==> src/rtl/cache_pkg.sv <==
// Shared cache read-path types: AXI burst encodings and the beat-generator FSM states.
package cache_pkg;

    typedef enum logic [1:0] {
        BURST_FIXED = 2'b00,
        BURST_INCR  = 2'b01,
        BURST_WRAP  = 2'b10
    } burst_t;

    typedef enum logic [0:0] {
        FSM_IDLE = 1'b0,
        FSM_SEND = 1'b1
    } fsm_t;

endpackage

==> src/rtl/line_beat_extractor_if.sv <==
// Request descriptor and cache-side R channel between line select and AXI response logic.
interface line_beat_extractor_if #(
    parameter int LINE_BYTES = 8,
    parameter int DATA_BYTES = 1
);
    localparam int OFF_W = $clog2(LINE_BYTES);

    logic                    req_valid;
    logic                    req_ready;
    logic [LINE_BYTES*8-1:0] req_line;
    logic [OFF_W-1:0]        req_offset;
    logic [7:0]              req_len;
    logic [1:0]              req_burst;
    logic [DATA_BYTES*8-1:0] caRDATA;
    logic                    caRVALID;
    logic                    caRREADY;
    logic                    caRLAST;
    logic                    busy;

    modport master (
        output req_valid, req_line, req_offset, req_len, req_burst, caRREADY,
        input  req_ready, caRDATA, caRVALID, caRLAST, busy
    );

    modport slave (
        input  req_valid, req_line, req_offset, req_len, req_burst, caRREADY,
        output req_ready, caRDATA, caRVALID, caRLAST, busy
    );

endinterface

==> src/rtl/byte_lane_select.sv <==
// Combinational lane mux: picks DATA_BYTES bytes of a line starting at a beat-aligned byte offset.
module byte_lane_select #(
    parameter int LINE_BYTES = 8,
    parameter int DATA_BYTES = 1
) (
    input  logic [LINE_BYTES*8-1:0]         line_i,
    input  logic [$clog2(LINE_BYTES)-1:0]   offset_i,
    output logic [DATA_BYTES*8-1:0]         data_o
);
    localparam int DATA_W = DATA_BYTES * 8;

    // Offset is beat-aligned, so the selected window never runs past the line end.
    assign data_o = DATA_W'(line_i >> {offset_i, 3'b000});

endmodule

==> src/rtl/line_beat_extractor.sv <==
// Streams a latched cache line as FIXED/INCR/WRAP beats; 1-cycle accept-to-first-beat, outputs held under backpressure.
// WRAP addressing exists only when WRAP_BURST_EN is defined; otherwise WRAP requests run as INCR.
module line_beat_extractor
    import cache_pkg::*;
#(
    parameter int LINE_BYTES = 8,
    parameter int DATA_BYTES = 1
) (
    input  logic                 clk,
    input  logic                 rst,
    line_beat_extractor_if.slave bus
);
    localparam int OFF_W  = $clog2(LINE_BYTES);
    localparam int LINE_W = LINE_BYTES * 8;
    localparam int DATA_W = DATA_BYTES * 8;

    localparam logic [OFF_W-1:0] STEP  = OFF_W'(DATA_BYTES);
    localparam logic [OFF_W-1:0] ALIGN = ~OFF_W'(DATA_BYTES - 1);

    localparam logic [0:0] ST_IDLE = FSM_IDLE;
    localparam logic [0:0] ST_SEND = FSM_SEND;

    logic [0:0]        state_q, state_d;
    logic [LINE_W-1:0] line_q,  line_d;
    logic [OFF_W-1:0]  off_q,   off_d;
    logic [7:0]        cnt_q,   cnt_d;
    burst_t            burst_q, burst_d;
    logic [DATA_W-1:0] data_q,  data_d;
    logic              last_q,  last_d;

    logic              accept;
    logic              beat_done;
    logic [OFF_W-1:0]  req_off_al;
    logic [OFF_W-1:0]  off_inc;
    logic [OFF_W-1:0]  off_nxt;
    burst_t            burst_in;
    logic [LINE_W-1:0] sel_line;
    logic [OFF_W-1:0]  sel_off;
    logic [DATA_W-1:0] lane_dat;

`ifdef WRAP_BURST_EN
    logic [OFF_W-1:0]  mask_q, mask_d;
    logic [OFF_W-1:0]  wrap_mask_in;
    logic              wrap_ok;
    int                container;

    // Wrap container must be a power of two that fits in the line, else the burst degrades to INCR.
    always_comb begin
        container    = (int'(bus.req_len) + 1) * DATA_BYTES;
        wrap_ok      = ((container & (container - 1)) == 0) && (container <= LINE_BYTES);
        wrap_mask_in = OFF_W'(container - 1);
    end
`endif

    assign accept     = (state_q == ST_IDLE) && bus.req_valid;
    assign beat_done  = (state_q == ST_SEND) && bus.caRREADY;
    assign req_off_al = bus.req_offset & ALIGN;

    always_comb begin
        burst_in = BURST_INCR;
        case (bus.req_burst)
            2'b00:   burst_in = BURST_FIXED;
`ifdef WRAP_BURST_EN
            2'b10:   burst_in = wrap_ok ? BURST_WRAP : BURST_INCR;
`endif
            default: burst_in = BURST_INCR;
        endcase
    end

    always_comb begin
        off_inc = off_q + STEP;
        off_nxt = off_inc;
        case (burst_q)
            BURST_FIXED: off_nxt = off_q;
`ifdef WRAP_BURST_EN
            BURST_WRAP:  off_nxt = (off_q & ~mask_q) | (off_inc & mask_q);
`endif
            default:     off_nxt = off_inc;
        endcase
    end

    // One mux serves both the first beat (straight from the request) and every following beat.
    assign sel_line = accept ? bus.req_line : line_q;
    assign sel_off  = accept ? req_off_al   : off_nxt;

    byte_lane_select #(
        .LINE_BYTES (LINE_BYTES),
        .DATA_BYTES (DATA_BYTES)
    ) u_lane_sel (
        .line_i   (sel_line),
        .offset_i (sel_off),
        .data_o   (lane_dat)
    );

    always_comb begin
        state_d = state_q;
        line_d  = line_q;
        off_d   = off_q;
        cnt_d   = cnt_q;
        burst_d = burst_q;
        data_d  = data_q;
        last_d  = last_q;
`ifdef WRAP_BURST_EN
        mask_d  = mask_q;
`endif
        if (accept) begin
            state_d = ST_SEND;
            line_d  = bus.req_line;
            off_d   = req_off_al;
            cnt_d   = bus.req_len;
            burst_d = burst_in;
            data_d  = lane_dat;
            last_d  = (bus.req_len == 8'd0);
`ifdef WRAP_BURST_EN
            mask_d  = wrap_mask_in;
`endif
        end else if (beat_done) begin
            if (cnt_q == 8'd0) begin
                state_d = ST_IDLE;
                last_d  = 1'b0;
            end else begin
                cnt_d  = cnt_q - 8'd1;
                off_d  = off_nxt;
                data_d = lane_dat;
                last_d = (cnt_q == 8'd1);
            end
        end
    end

    always_ff @(posedge clk or posedge rst) begin
        if (rst) begin
            state_q <= ST_IDLE;
            line_q  <= '0;
            off_q   <= '0;
            cnt_q   <= '0;
            burst_q <= BURST_FIXED;
            data_q  <= '0;
            last_q  <= 1'b0;
`ifdef WRAP_BURST_EN
            mask_q  <= '0;
`endif
        end else begin
            state_q <= state_d;
            line_q  <= line_d;
            off_q   <= off_d;
            cnt_q   <= cnt_d;
            burst_q <= burst_d;
            data_q  <= data_d;
            last_q  <= last_d;
`ifdef WRAP_BURST_EN
            mask_q  <= mask_d;
`endif
        end
    end

    assign bus.req_ready = (state_q == ST_IDLE);
    assign bus.caRVALID  = (state_q == ST_SEND);
    assign bus.busy      = (state_q == ST_SEND);
    assign bus.caRDATA   = data_q;
    assign bus.caRLAST   = last_q;

endmodule

==> src/flat_wrapper.sv <==
// flat-port wrapper written by rule: the top's interface ports become plain ports
module line_beat_extractor_flat import cache_pkg::*;
#(
    parameter int LINE_BYTES = 8,
    parameter int DATA_BYTES = 1
)
  (clk, rst, bus_req_valid, bus_req_line, bus_req_offset, bus_req_len, bus_req_burst, bus_caRREADY, bus_req_ready, bus_caRDATA, bus_caRVALID, bus_caRLAST, bus_busy);
  line_beat_extractor_if #(.LINE_BYTES(LINE_BYTES), .DATA_BYTES(DATA_BYTES)) bus_i ();
  input  logic clk;
  input  logic rst;
  input wire logic [$bits(bus_i.req_valid)-1:0] bus_req_valid;
  input wire logic [$bits(bus_i.req_line)-1:0] bus_req_line;
  input wire logic [$bits(bus_i.req_offset)-1:0] bus_req_offset;
  input wire logic [$bits(bus_i.req_len)-1:0] bus_req_len;
  input wire logic [$bits(bus_i.req_burst)-1:0] bus_req_burst;
  input wire logic [$bits(bus_i.caRREADY)-1:0] bus_caRREADY;
  output wire logic [$bits(bus_i.req_ready)-1:0] bus_req_ready;
  output wire logic [$bits(bus_i.caRDATA)-1:0] bus_caRDATA;
  output wire logic [$bits(bus_i.caRVALID)-1:0] bus_caRVALID;
  output wire logic [$bits(bus_i.caRLAST)-1:0] bus_caRLAST;
  output wire logic [$bits(bus_i.busy)-1:0] bus_busy;
  assign bus_i.req_valid = bus_req_valid;
  assign bus_i.req_line = bus_req_line;
  assign bus_i.req_offset = bus_req_offset;
  assign bus_i.req_len = bus_req_len;
  assign bus_i.req_burst = bus_req_burst;
  assign bus_i.caRREADY = bus_caRREADY;
  assign bus_req_ready = bus_i.req_ready;
  assign bus_caRDATA = bus_i.caRDATA;
  assign bus_caRVALID = bus_i.caRVALID;
  assign bus_caRLAST = bus_i.caRLAST;
  assign bus_busy = bus_i.busy;
  line_beat_extractor #(.LINE_BYTES(LINE_BYTES), .DATA_BYTES(DATA_BYTES)) u_core (.clk(clk), .rst(rst), .bus(bus_i));
endmodule
==> config.mk <==
export PLATFORM = ihp-sg13g2
export DESIGN_NAME = line_beat_extractor_flat
export DESIGN_NICKNAME = d
export VERILOG_FILES = /design/src/rtl/cache_pkg.sv /design/src/rtl/line_beat_extractor_if.sv /design/src/rtl/byte_lane_select.sv /design/src/rtl/line_beat_extractor.sv /design/src/flat_wrapper.sv
export SDC_FILE = /design/constraint.sdc
export NUM_CORES = 1
export LEC_CHECK = 0
export ABC_CLOCK_PERIOD_IN_PS = 5000
export BUFFER_PORTS_ARGS = -buffer_cell sg13g2_buf_2
export CORE_ASPECT_RATIO = 0.5
export CORE_MARGIN = 20
export CORE_UTILIZATION = 58
export CTS_CLUSTER_SIZE = 8
export DETAILED_ROUTE_END_ITERATION = 10
export PLACE_DENSITY = 0.94
export SYNTH_ARGS = -nofsm -noshare
export SYNTH_HDL_FRONTEND = slang
export SYNTH_HIERARCHICAL = 1
export SYNTH_SLANG_ARGS = --single-unit
==> constraint.sdc <==
create_clock -name clk -period 5 [get_ports clk]
set_clock_uncertainty 0.2 [all_clocks]
set_input_delay 0.5 -clock clk [delete_from_list [all_inputs] [get_ports clk]]
set_output_delay 0.5 -clock clk [all_outputs]
set_load 0.05 [all_outputs]
# --- Word-level counts from Yosys, hierarchy flattened ---
# Index checks and enable logic that the tools add are counted.
word_totals:
  regBits: 87
  inputBits: 81
  output_inout_bits: 12
  elab_cells: 42
classes:
  add_sub_neg: 2
  eq_ne: 2
  shifts: 1
  mux: 19
  n_bitwise: 1
  n_reduce_logical: 10
ops:
  columns: ["op", "n"]
  rows:
  - ["64-bit 2-to-1 mux", 1]
  - ["64-bit by 6-bit right shift with 8-bit output", 1]
  - ["8-bit 2-to-1 mux", 6]
  - ["8-bit zero test", 2]
  - ["3-bit 2-to-1 mux", 5]
  - ["8-bit by 1-bit equality test with 1-bit output (second input constant)", 1]
  - ["8-bit by 1-bit subtractor with 8-bit output (second input constant)", 1]
  - ["1-bit 2-to-1 mux", 7]
  - ["2-bit zero test", 2]
  - ["2-bit AND reduction", 2]
  - ["2-bit nonzero test", 2]
  - ["3-bit by 1-bit adder with 3-bit output (second input constant)", 1]
  - ["1-bit logical AND", 2]
  - ["2-bit by 1-bit inequality test with 1-bit output (second input constant)", 1]
  - ["1-bit NOT", 1]

# --- Logic depth before layout (Yosys ltp) ---
# Gate-level depths: netlist of the first run.
depth:
  depth_word: 7
  depth_mapped: 9
  mapped_depth_nobuf: 6

# --- Hierarchy ---
# Netlist of the first run, hierarchy kept.
modules_own_cells:
  columns: ["module", "n_inst", "cells_per_inst", "area_per_inst_um2", "seq_area_each_um2"]
  rows:
  - ["line_beat_extractor", 1, 248, 6441.0, 4213.0]
  - ["byte_lane_select", 1, 29, 881.8, 0.0]

# --- Least setup slack after synthesis of the first run ---
# OpenSTA, ideal clock, no wires.
synth_timing:
  kind: "input -> register"
  start: "input bus_req_valid"
  end: "register u_core.data_q[0] (netlist: u_core/bus.caRDATA[0])"
  setup_ns: 0.123
  t_arrival_ns: 1.647
  required_ns: 4.677
  slack_ns: 3.029
  cell_stages: 9
  n_path_buf: 4
  cell_sequence: "nor2b_1 > buf_2 > buf_2 > o21ai_1 > buf_16 > buf_16 > mux4_1 > mux2_1 > mux2_1"
synth_via:
  elab_chain_cells: 6
  elab_cells_between_ends: 10
  classes_between: "1 x eq/ne; 1 x shift; 5 x mux; 3 x reduce/logical"
synth_rtl:
  columns: ["item", "line", "source"]
  rows:
  - ["start, declared", "flat_wrapper.sv:11", "input wire logic [$bits(bus_i.req_valid)-1:0] bus_req_valid;"]
  - ["1-bit logical AND (*)", "line_beat_extractor.sv:55", "assign accept = (state_q == ST_IDLE) && bus.req_valid;"]
  - ["64-bit 2-to-1 mux / 3-bit 2-to-1 mux (equally long branches)", "line_beat_extractor.sv:83, line_beat_extractor.sv:84", null]
  - ["64-bit by 6-bit right shift with 8-bit output", "byte_lane_select.sv:13", "assign data_o = DATA_W'(line_i >> {offset_i, 3'b000});"]
  - ["8-bit 2-to-1 mux", "line_beat_extractor.sv:118", "if (cnt_q == 8'd0) begin"]
  - ["8-bit 2-to-1 mux", "line_beat_extractor.sv:117", "end else if (beat_done) begin"]
  - ["8-bit 2-to-1 mux (*)", "line_beat_extractor.sv:106", "if (accept) begin"]
  - ["via u_core.data_d[0]", "line_beat_extractor.sv:28", "logic [DATA_W-1:0] data_q, data_d;"]
  - ["end signal, assigned", "line_beat_extractor.sv:148", "data_q <= data_d;"]
  - ["end, declared", "line_beat_extractor.sv:28", null]
# The timed path passes the listed nets; every way through them passes the cells marked *. The select of a mux whose other input is x is not followed.
# A chain may end at the register's enable or synchronous reset.

# --- Worst setup path after layout of the first run ---
layout_timing:
  start: "input bus_req_valid"
  end: "register u_core.data_q[5] (netlist: u_core/bus.caRDATA[5])"
# Same word-level chain as after synthesis.

==> results of run 1 <==
==> cell type report <==
cell class              count  share of cell area (%)
clock inverters            10                   0.608
repair buffers            126                    12.1
multi-input cells         164                    31.4
clock buffers              17                    8.38
flip-flops and latches     86                    47.1
inverters                   8                   0.487
==> flip-flops by register name, indices dropped and copies added (netlist names) <==
signal	cells
u_core/line_q	64
u_core/bus.caRDATA	8
u_core/cnt_q	8
u_core/off_q	3
u_core/burst_q	1
u_core/bus.busy	1
u_core/bus.caRLAST	1
==> through the flow <==
stage / setup slack (ps) / util [%] / instance area [um2]
after global placement: 2500 / 68.0 / 8140
after global routing: 2570 / 74.7 / 8950
after CTS: 2690 / 74.7 / 8950
final: 2670 / 74.7 / 8950
after floorplan: 2600 / - / 7320
after detailed placement: 2410 / 68.0 / 8140
==> worst max-delay path by stage <==
| stage | start | end | slack (ps) | cells after the start |
|---|---|---|---|---|
| after floorplan | rst | u_core/burst_q[0] | 2600 | 1 |
| after global placement | bus_req_valid | u_core/bus.caRDATA[3] | 2500 | 9 |
| after detailed placement | bus_req_valid | u_core/bus.caRDATA[3] | 2410 | 9 |
| after CTS | u_core/burst_q[0] | u_core/bus.caRDATA[6] | 2690 | 7 |
| after global routing | u_core/off_q[0] | u_core/bus.caRDATA[0] | 2570 | 7 |
| final | bus_req_valid | u_core/bus.caRDATA[5] | 2670 | 9 |
==> routing by layer <==
metal / track usage, % / share of wire (%) / vias to the layer above
Metal2: 22.8 / 55 / 1355
Metal5: 0 / 0 / -
Metal1: - / - / 1356
Metal4: 0.385 / 3.6 / 0
Metal3: 13.4 / 42 / 79
==> power breakdown <==
group          switching [mW]  internal (mW)  total [mW]
Clock                   0.225          0.484       0.710
Sequential             0.0991           1.39        1.48
Combinational           0.452          0.627        1.08
==> logic make-up after synthesis <==
logic type / count (synthesis) / share of synthesized area (%)
multiplexers: 105 / 30.4
AO/OA/AOI/OAI: 21 / 2.75
XOR/XNOR: 3 / 0.595
buffers and inverters: 27 / 4.16
flip-flops: 86 / 57.5
AND/OR/NAND/NOR: 35 / 4.53
==> cell usage in the layout, fill, tap and decap left out <==
cell type,count
a21oi_1,4
dfrbpq_1,86
buf_1,34
or4_1,1
nand3_1,1
buf_16,16
or3_1,1
nand3b_1,1
mux2_2,2
nor2b_1,4
nor2_2,1
buf_8,1
xnor2_1,1
nor3_1,1
nor4_2,1
or2_1,1
or2_2,1
buf_2,92
mux2_1,87
nand2b_1,1
mux4_1,16
nand2_1,11
and2_1,1
a22oi_1,3
xor2_1,2
nor2_1,3
o21ai_1,13
inv_1,18
nor4_1,6
a21oi_2,1
==> summary.md, run 1 <==
| Metric | Value |
|---|---|
| WP buf/inv | `4` |
| CTS Buffer Depth | `2` |
| Hold Path End | `u_core/bus.caRDATA[2]` |
| Core area | `between 10000 and 15000 um2` |
| Worst-path maximum fanout | `8` |
| Routed Wire Length | `between 15 and 20 mm` |
| Delay-heaviest family, CP | `buffers and inverters` |
| Crit path DAT | `about 2300 ps` |
| Power per standard cell area | `~370 nW/um2` |
| Metal4 wire length | `~540 um` |
| Total power | `3.27 mW` |
| # placed instances | `about 380` |
| LEAKAGE | `between 200 and 300 nW` |
| Hold Startpoint | `u_core/bus.caRDATA[2]` |
| Ratio of cells with drive above 1 in the final layout | `28.0%` |
| CTS tree | `built` |
| Hold Vio Cnt, Final | `0` |
| Setup TNS | `0 ps` |
| List of most frequent post-synthesis cells | `87 x mux2_1, 86 x dfrbpq_1, 16 x mux4_1` |
| Final Slew Violations | `0` |
| Failing checks | `max-fanout violations` |
| Pre-antenna DRT Iters | `4` |
| Layout Nets | `around 480` |
| Worst min path class | `reg -> reg` |
| Kind of critical path | `in -> reg` |
| FF-to-FF setup slack | `about 2700 ps` |
| Synthesized area | `7320 um2` |
| Die width | `~200 um` |
| Cell variety after synth | `31` |
| First-pass GRT wire length | `23.3 mm` |
| Unrepaired setup endpoints after global routing | `false` |
| CTS-repair resized insts | `0` |
| Rows | `20` |
| Placer congestion estimate | `around 0.52` |
| Sequential fraction of the synthesis area | `between 50% and 60%` |
| Final Cycle Share | `between 40% and 50%` |
| Most frequent cell after synthesis | `mux2_1` |
| Syn avg cell area | `approximately 26 um2` |
| CTS H-Tree Depth | `4` |
| Top cell type's share of synthesized area | `a little under three fifths` |
| Wire per inst | `approximately 37 um` |
| Worst r2r src | `u_core/off_q[0]` |
| Setup crit start kind | `input pin` |
| IO Port Bufs | `92` |
| Max-fanout violation count | `1` |
| Multi-input logic area | `2810 um2` |
| Peak Freq | `approximately 430 MHz` |
| Global Route Usage Sum | `about 8.8%` |
| FF-to-FF End | `u_core/bus.caRDATA[5]` |
| Root Driver | `buf_8` |
| Synth Instances | `about 280` |
| Post-Layout Cell Count | `411` |
| Status | `finished, violations left` |
| Tapcell count | `0` |
| Routed via count | `around 2800` |
| Largest net degree at the start of global routing | `17` |
| Antenna diodes | `0` |
| Hpwl dp | `around 11 mm` |
| Ys flop type | `dfrbpq_1` |
| Fin crit period | `2330 ps` |
| VDD IR max | `0.00544 V` |
| Syn Nets | `about 360` |
| Critical-path cell list | `buf_2, nor2b_1, buf_1, buf_1, buf_1, mux2_1, mux4_1, mux2_1, mux2_1` |
| Post-CTS setup buffers | `0` |
| Slew @ Worst Pin | `just over 600 ps` |
| Worst Setup End Kind | `flip-flop` |
| Synth area leaders | `dfrbpq_1 58%, mux2_1 22%, mux4_1 8.3%, o21ai_1 1.6%, buf_16 1.2%` |
| Sink Count | `86` |
| GRT overflow | `0` |
| Worst path max stage delay | `roughly 290 ps` |
| WHS Path Cells | `1` |
| DRC Markers | `0` |
| Final setup violation count | `0` |
| DRT iter0 DRCs | `around 120` |
| WL Metal3 | `about 6.4 mm` |
| CP max-delay cell | `buf_1` |
| Die Y | `between 100 and 150 um` |
| Die Area | `between 20000 and 25000 um2` |
| Worst EP required | `a little under 5000 ps` |
| Hold_ws | `~120 ps` |
| Synth area leader | `dfrbpq_1` |
| Slew HR | `between 70% and 80%` |
| Area delta synth->final | `22.2%` |
| Worst skew pair latency | `300 ps` |
| Worst-path clk slew | `30 ps` |
| YS warnings | `5` |
| Hold-fix buffers, CTS | `0` |
| Max_cap viols | `0` |
| Initial antenna violation count | `0` |
| Vias in the first global route | `approximately 3100` |
| Number of fill cells in the layout | `between 400 and 500` |
| Vias per cell | `between 6 and 7` |
| Flops & latches, synth | `86` |
| WL Metal2 | `between 8 and 9 mm` |
| # IOs | `slightly above 90` |
| Initial core utilization | `~61%` |
| Sequential Area | `4210 um2` |
| R2R depth | `7` |
| ANT nets after route | `0` |
| Inserted Clock Buffers | `17` |
Power figures use the tool's default switching activity.
==> inputs of run 2 (changes only) <==
--- a/config.mk
+++ b/config.mk
@@ -5,14 +5,14 @@
 export SDC_FILE = /design/constraint.sdc
 export NUM_CORES = 1
 export LEC_CHECK = 0
-export ABC_CLOCK_PERIOD_IN_PS = 5000
+export ABC_CLOCK_PERIOD_IN_PS = 2200
 export BUFFER_PORTS_ARGS = -buffer_cell sg13g2_buf_2
 export CORE_ASPECT_RATIO = 0.5
 export CORE_MARGIN = 20
-export CORE_UTILIZATION = 58
+export CORE_UTILIZATION = 55
 export CTS_CLUSTER_SIZE = 8
 export DETAILED_ROUTE_END_ITERATION = 10
-export PLACE_DENSITY = 0.94
+export PLACE_DENSITY = 0.9
 export SYNTH_ARGS = -nofsm -noshare
 export SYNTH_HDL_FRONTEND = slang
 export SYNTH_HIERARCHICAL = 1
==> constraint.sdc (replaced) <==
create_clock -name clk -period 2.2 [get_ports clk]
set_clock_uncertainty 0.2 [all_clocks]
set_input_delay 0.22 -clock clk [delete_from_list [all_inputs] [get_ports clk]]
set_output_delay 0.22 -clock clk [all_outputs]
set_load 0.05 [all_outputs]
==> run 2 against run 1 <==
Net effect:
- the run still ends with max-fanout violations unresolved
- routed wire length grew 27%
- sequential power rose by 130%
- hold slack got worse by 96 ps
- largest power group unchanged
- core utilization grew 8.9 points
- combinational power rose to 2.6 times the previous value
- total power up 140%
- sequential cell count is the same
==> summary.md, run 2 (same netlist as run 1, synthesis figures left out) <==
| Metric | Value |
|---|---|
| Worst path max stage delay | `350 ps (+60 ps)` |
| Worst EP required | `2170 ps (-2800 ps)` |
| Kind of critical path | `in -> reg` |
| Worst-path maximum fanout | `8 (unchanged)` |
| Die width | `203 um (+2.2%)` |
| Power per standard cell area | `763 nW/um2 (+110%)` |
| VDD IR max | `0.00679 V (+25%)` |
| Initial antenna violation count | `0 (unchanged)` |
| Worst skew pair latency | `290 ps (about the same)` |
| Hold Vio Cnt, Final | `0 (unchanged)` |
| Final Slew Violations | `0 (unchanged)` |
| Final Cycle Share | `96.9%` |
| Status | `finished, violations left` |
| GRT overflow | `0 (unchanged)` |
| Vias per cell | `6.73 (-0.86%)` |
| IO Port Bufs | `92 (unchanged)` |
| Layout Nets | `566 (+17%)` |
| Hpwl dp | `11.0 mm (+2.5%)` |
| Largest net degree at the start of global routing | `17 (unchanged)` |
| # IOs | `93 (unchanged)` |
| Slew @ Worst Pin | `314 ps (-298 ps)` |
| Max_cap viols | `0 (unchanged)` |
| Design Area, Final | `10300 um2 (+15%)` |
| Core area | `12300 um2 (+2.7%)` |
| Die Y | `122 um (+1.8%)` |
| Final core occ | `83.7% (+8.9 points)` |
| Routed via count | `3318 (+19%)` |
| Crit path DAT | `2100 ps (-200 ps)` |
| DRT iter0 DRCs | `236 (+92%)` |
| Hold_ws | `22.0 ps (-96.2 ps)` |
| CTS Buffer Depth | `2 (unchanged)` |
| Max FFs per register | `64 (unchanged)` |
| First-pass GRT wire length | `28.0 mm (+20%)` |
| Setup TNS | `0 ps (unchanged)` |
| Rows | `20 (unchanged)` |
| Placement Setup Slack | `70.1 ps (-2340 ps)` |
| LEAKAGE | `251 nW (-9.8%)` |
| CTS H-Tree Depth | `4 (unchanged)` |
| Vias in the first global route | `3549 (+13%)` |
| Metal4 wire length | `1.10 mm (+100%)` |
| Tapcell count | `0 (unchanged)` |
| Top reg by flops | `u_core/line_q` |
| Wire per inst | `39.1 um (+5.8%)` |
| Peak Freq | `between 400 and 500 MHz` |
| Critical-path cell list | `dlygate4sd3_1, buf_2, nor2b_2, buf_1, buf_2, buf_2, mux2_1, mux4_1, mux2_1, mux2_1` |
| Unrepaired setup endpoints after global routing | `false` |
| Max-fanout violation count | `1 (unchanged)` |
| DRC Markers | `0 (unchanged)` |
| Worst-path clk slew | `30 ps (about the same)` |
| WL Metal2 | `10.2 mm (+23%)` |
| Area delta synth->final | `40.5%` |
| Post-Layout Cell Count | `493 (+20%)` |
| Initial core utilization | `59.5% (-1.6 points)` |
| Root Driver | `buf_8` |
| Inserted Clock Buffers | `17 (unchanged)` |
| Placed Area | `8200 um2 (+0.76%)` |
| Final setup violation count | `0 (unchanged)` |
| Worst Setup End Kind | `flip-flop` |
| Slew HR | `87.5% (+12 points)` |
| CP max-delay cell | `dlygate4sd3_1` |
| Failing checks | `max-fanout violations` |
| Global Route Usage Sum | `10.4% (+1.6 points)` |
| WL Metal3 | `7.98 mm (+25%)` |
| # placed instances | `387 (+0.78%)` |
| Total power | `7.85 mW (+140%)` |
| Most common cell after layout, fill and taps aside | `buf_2` |
| Pre-antenna DRT Iters | `4 (unchanged)` |
| Setup crit start kind | `input pin` |
| Sink Count | `86 (unchanged)` |
| Most frequent cells in the layout | `101 x buf_2, 87 x mux2_1, 86 x dfrbpq_1` |
| Worst min path class | `in -> reg` |
| Ratio of cells with drive above 1 in the final layout | `26.0% (-2.0 points)` |
| Placer congestion estimate | `0.542 (+4.0%)` |
| ANT nets after route | `0 (unchanged)` |
| Die Area | `24700 um2 (+4.0%)` |
| Antenna diodes | `0 (unchanged)` |
| Routed Wire Length | `19.3 mm (+27%)` |
| Fin crit period | `around 2100 ps` |
| Setup slack after layout | `69.1 ps (-2600 ps)` |
| CTS tree | `built` |
==> run 2: changes by cell type in the layout (fill, tap and decap cells not counted) <==
cell / delta
nor2b_2: +1
nor2b_1: -1
buf_2: +9
buf_1: -5
dlygate4sd3_1: +75
buf_8: +3
==> run 2: worst paths after layout <==
| kind | from | end | slack [ps] | depth (start not counted) |
|---|---|---|---|---|
| setup / recovery | bus_req_valid | u_core/bus.caRDATA[4] | 70 | 10 |
| setup reg to reg | u_core/bus.busy | u_core/bus.caRDATA[4] | 230 | 8 |
| hold / removal | bus_caRREADY | u_core/bus.busy | 20 | 4 |
| hold reg to reg | u_core/line_q[39] | u_core/line_q[39] | 120 | 1 |
| max in group asynchronous | rst | u_core/bus.caRDATA[4] | 1130 | 4 |
| min in group asynchronous | rst | u_core/line_q[28] | 100 | 2 |
==> run 2: worst max-delay path: cells and delay by family <==
kind                   cells  cell delay [ps]
AND/OR/NAND/NOR            1              180
buffers and inverters      5             1020
multiplexers               4              700
==> run 2: layout make-up <==
| class | count | area, um2 |
|---|---|---|
| Sequential cell | 86 | 4210 |
| Clock inverter | 10 | 54.4 |
| Timing Repair Buffer | 208 | 2420 |
| Multi-Input combinational cell | 164 | 2810 |
| Fill cell | 308 | 2010 |
| Inverter | 8 | 43.5 |
| Clock buffer | 17 | 749 |
==> run 2: power breakdown <==
part / total (mW) / internal, mW / switching (mW)
clock: 1.63 / 1.10 / 0.531
sequential: 3.41 / 3.15 / 0.262
combinational: 2.81 / 1.59 / 1.22
==> run 2: timing repair <==
item / in CTS / in global routing
setup buffers: 0 / 4
hold endpoints to repair: 75 / 0
endpoints found under the setup margin: 0 / 8
gates resized for setup: 0 / 6
hold buffers: 75 / 0
==> run 2: routing by layer <==
layer   global-route usage (%)  share of wire, %  vias up
Metal1                       -                 -     1519
Metal2                    26.9                53     1647
Metal3                    15.3                41      152
Metal4                    1.15               5.7        0
Metal5                       0                 0        -
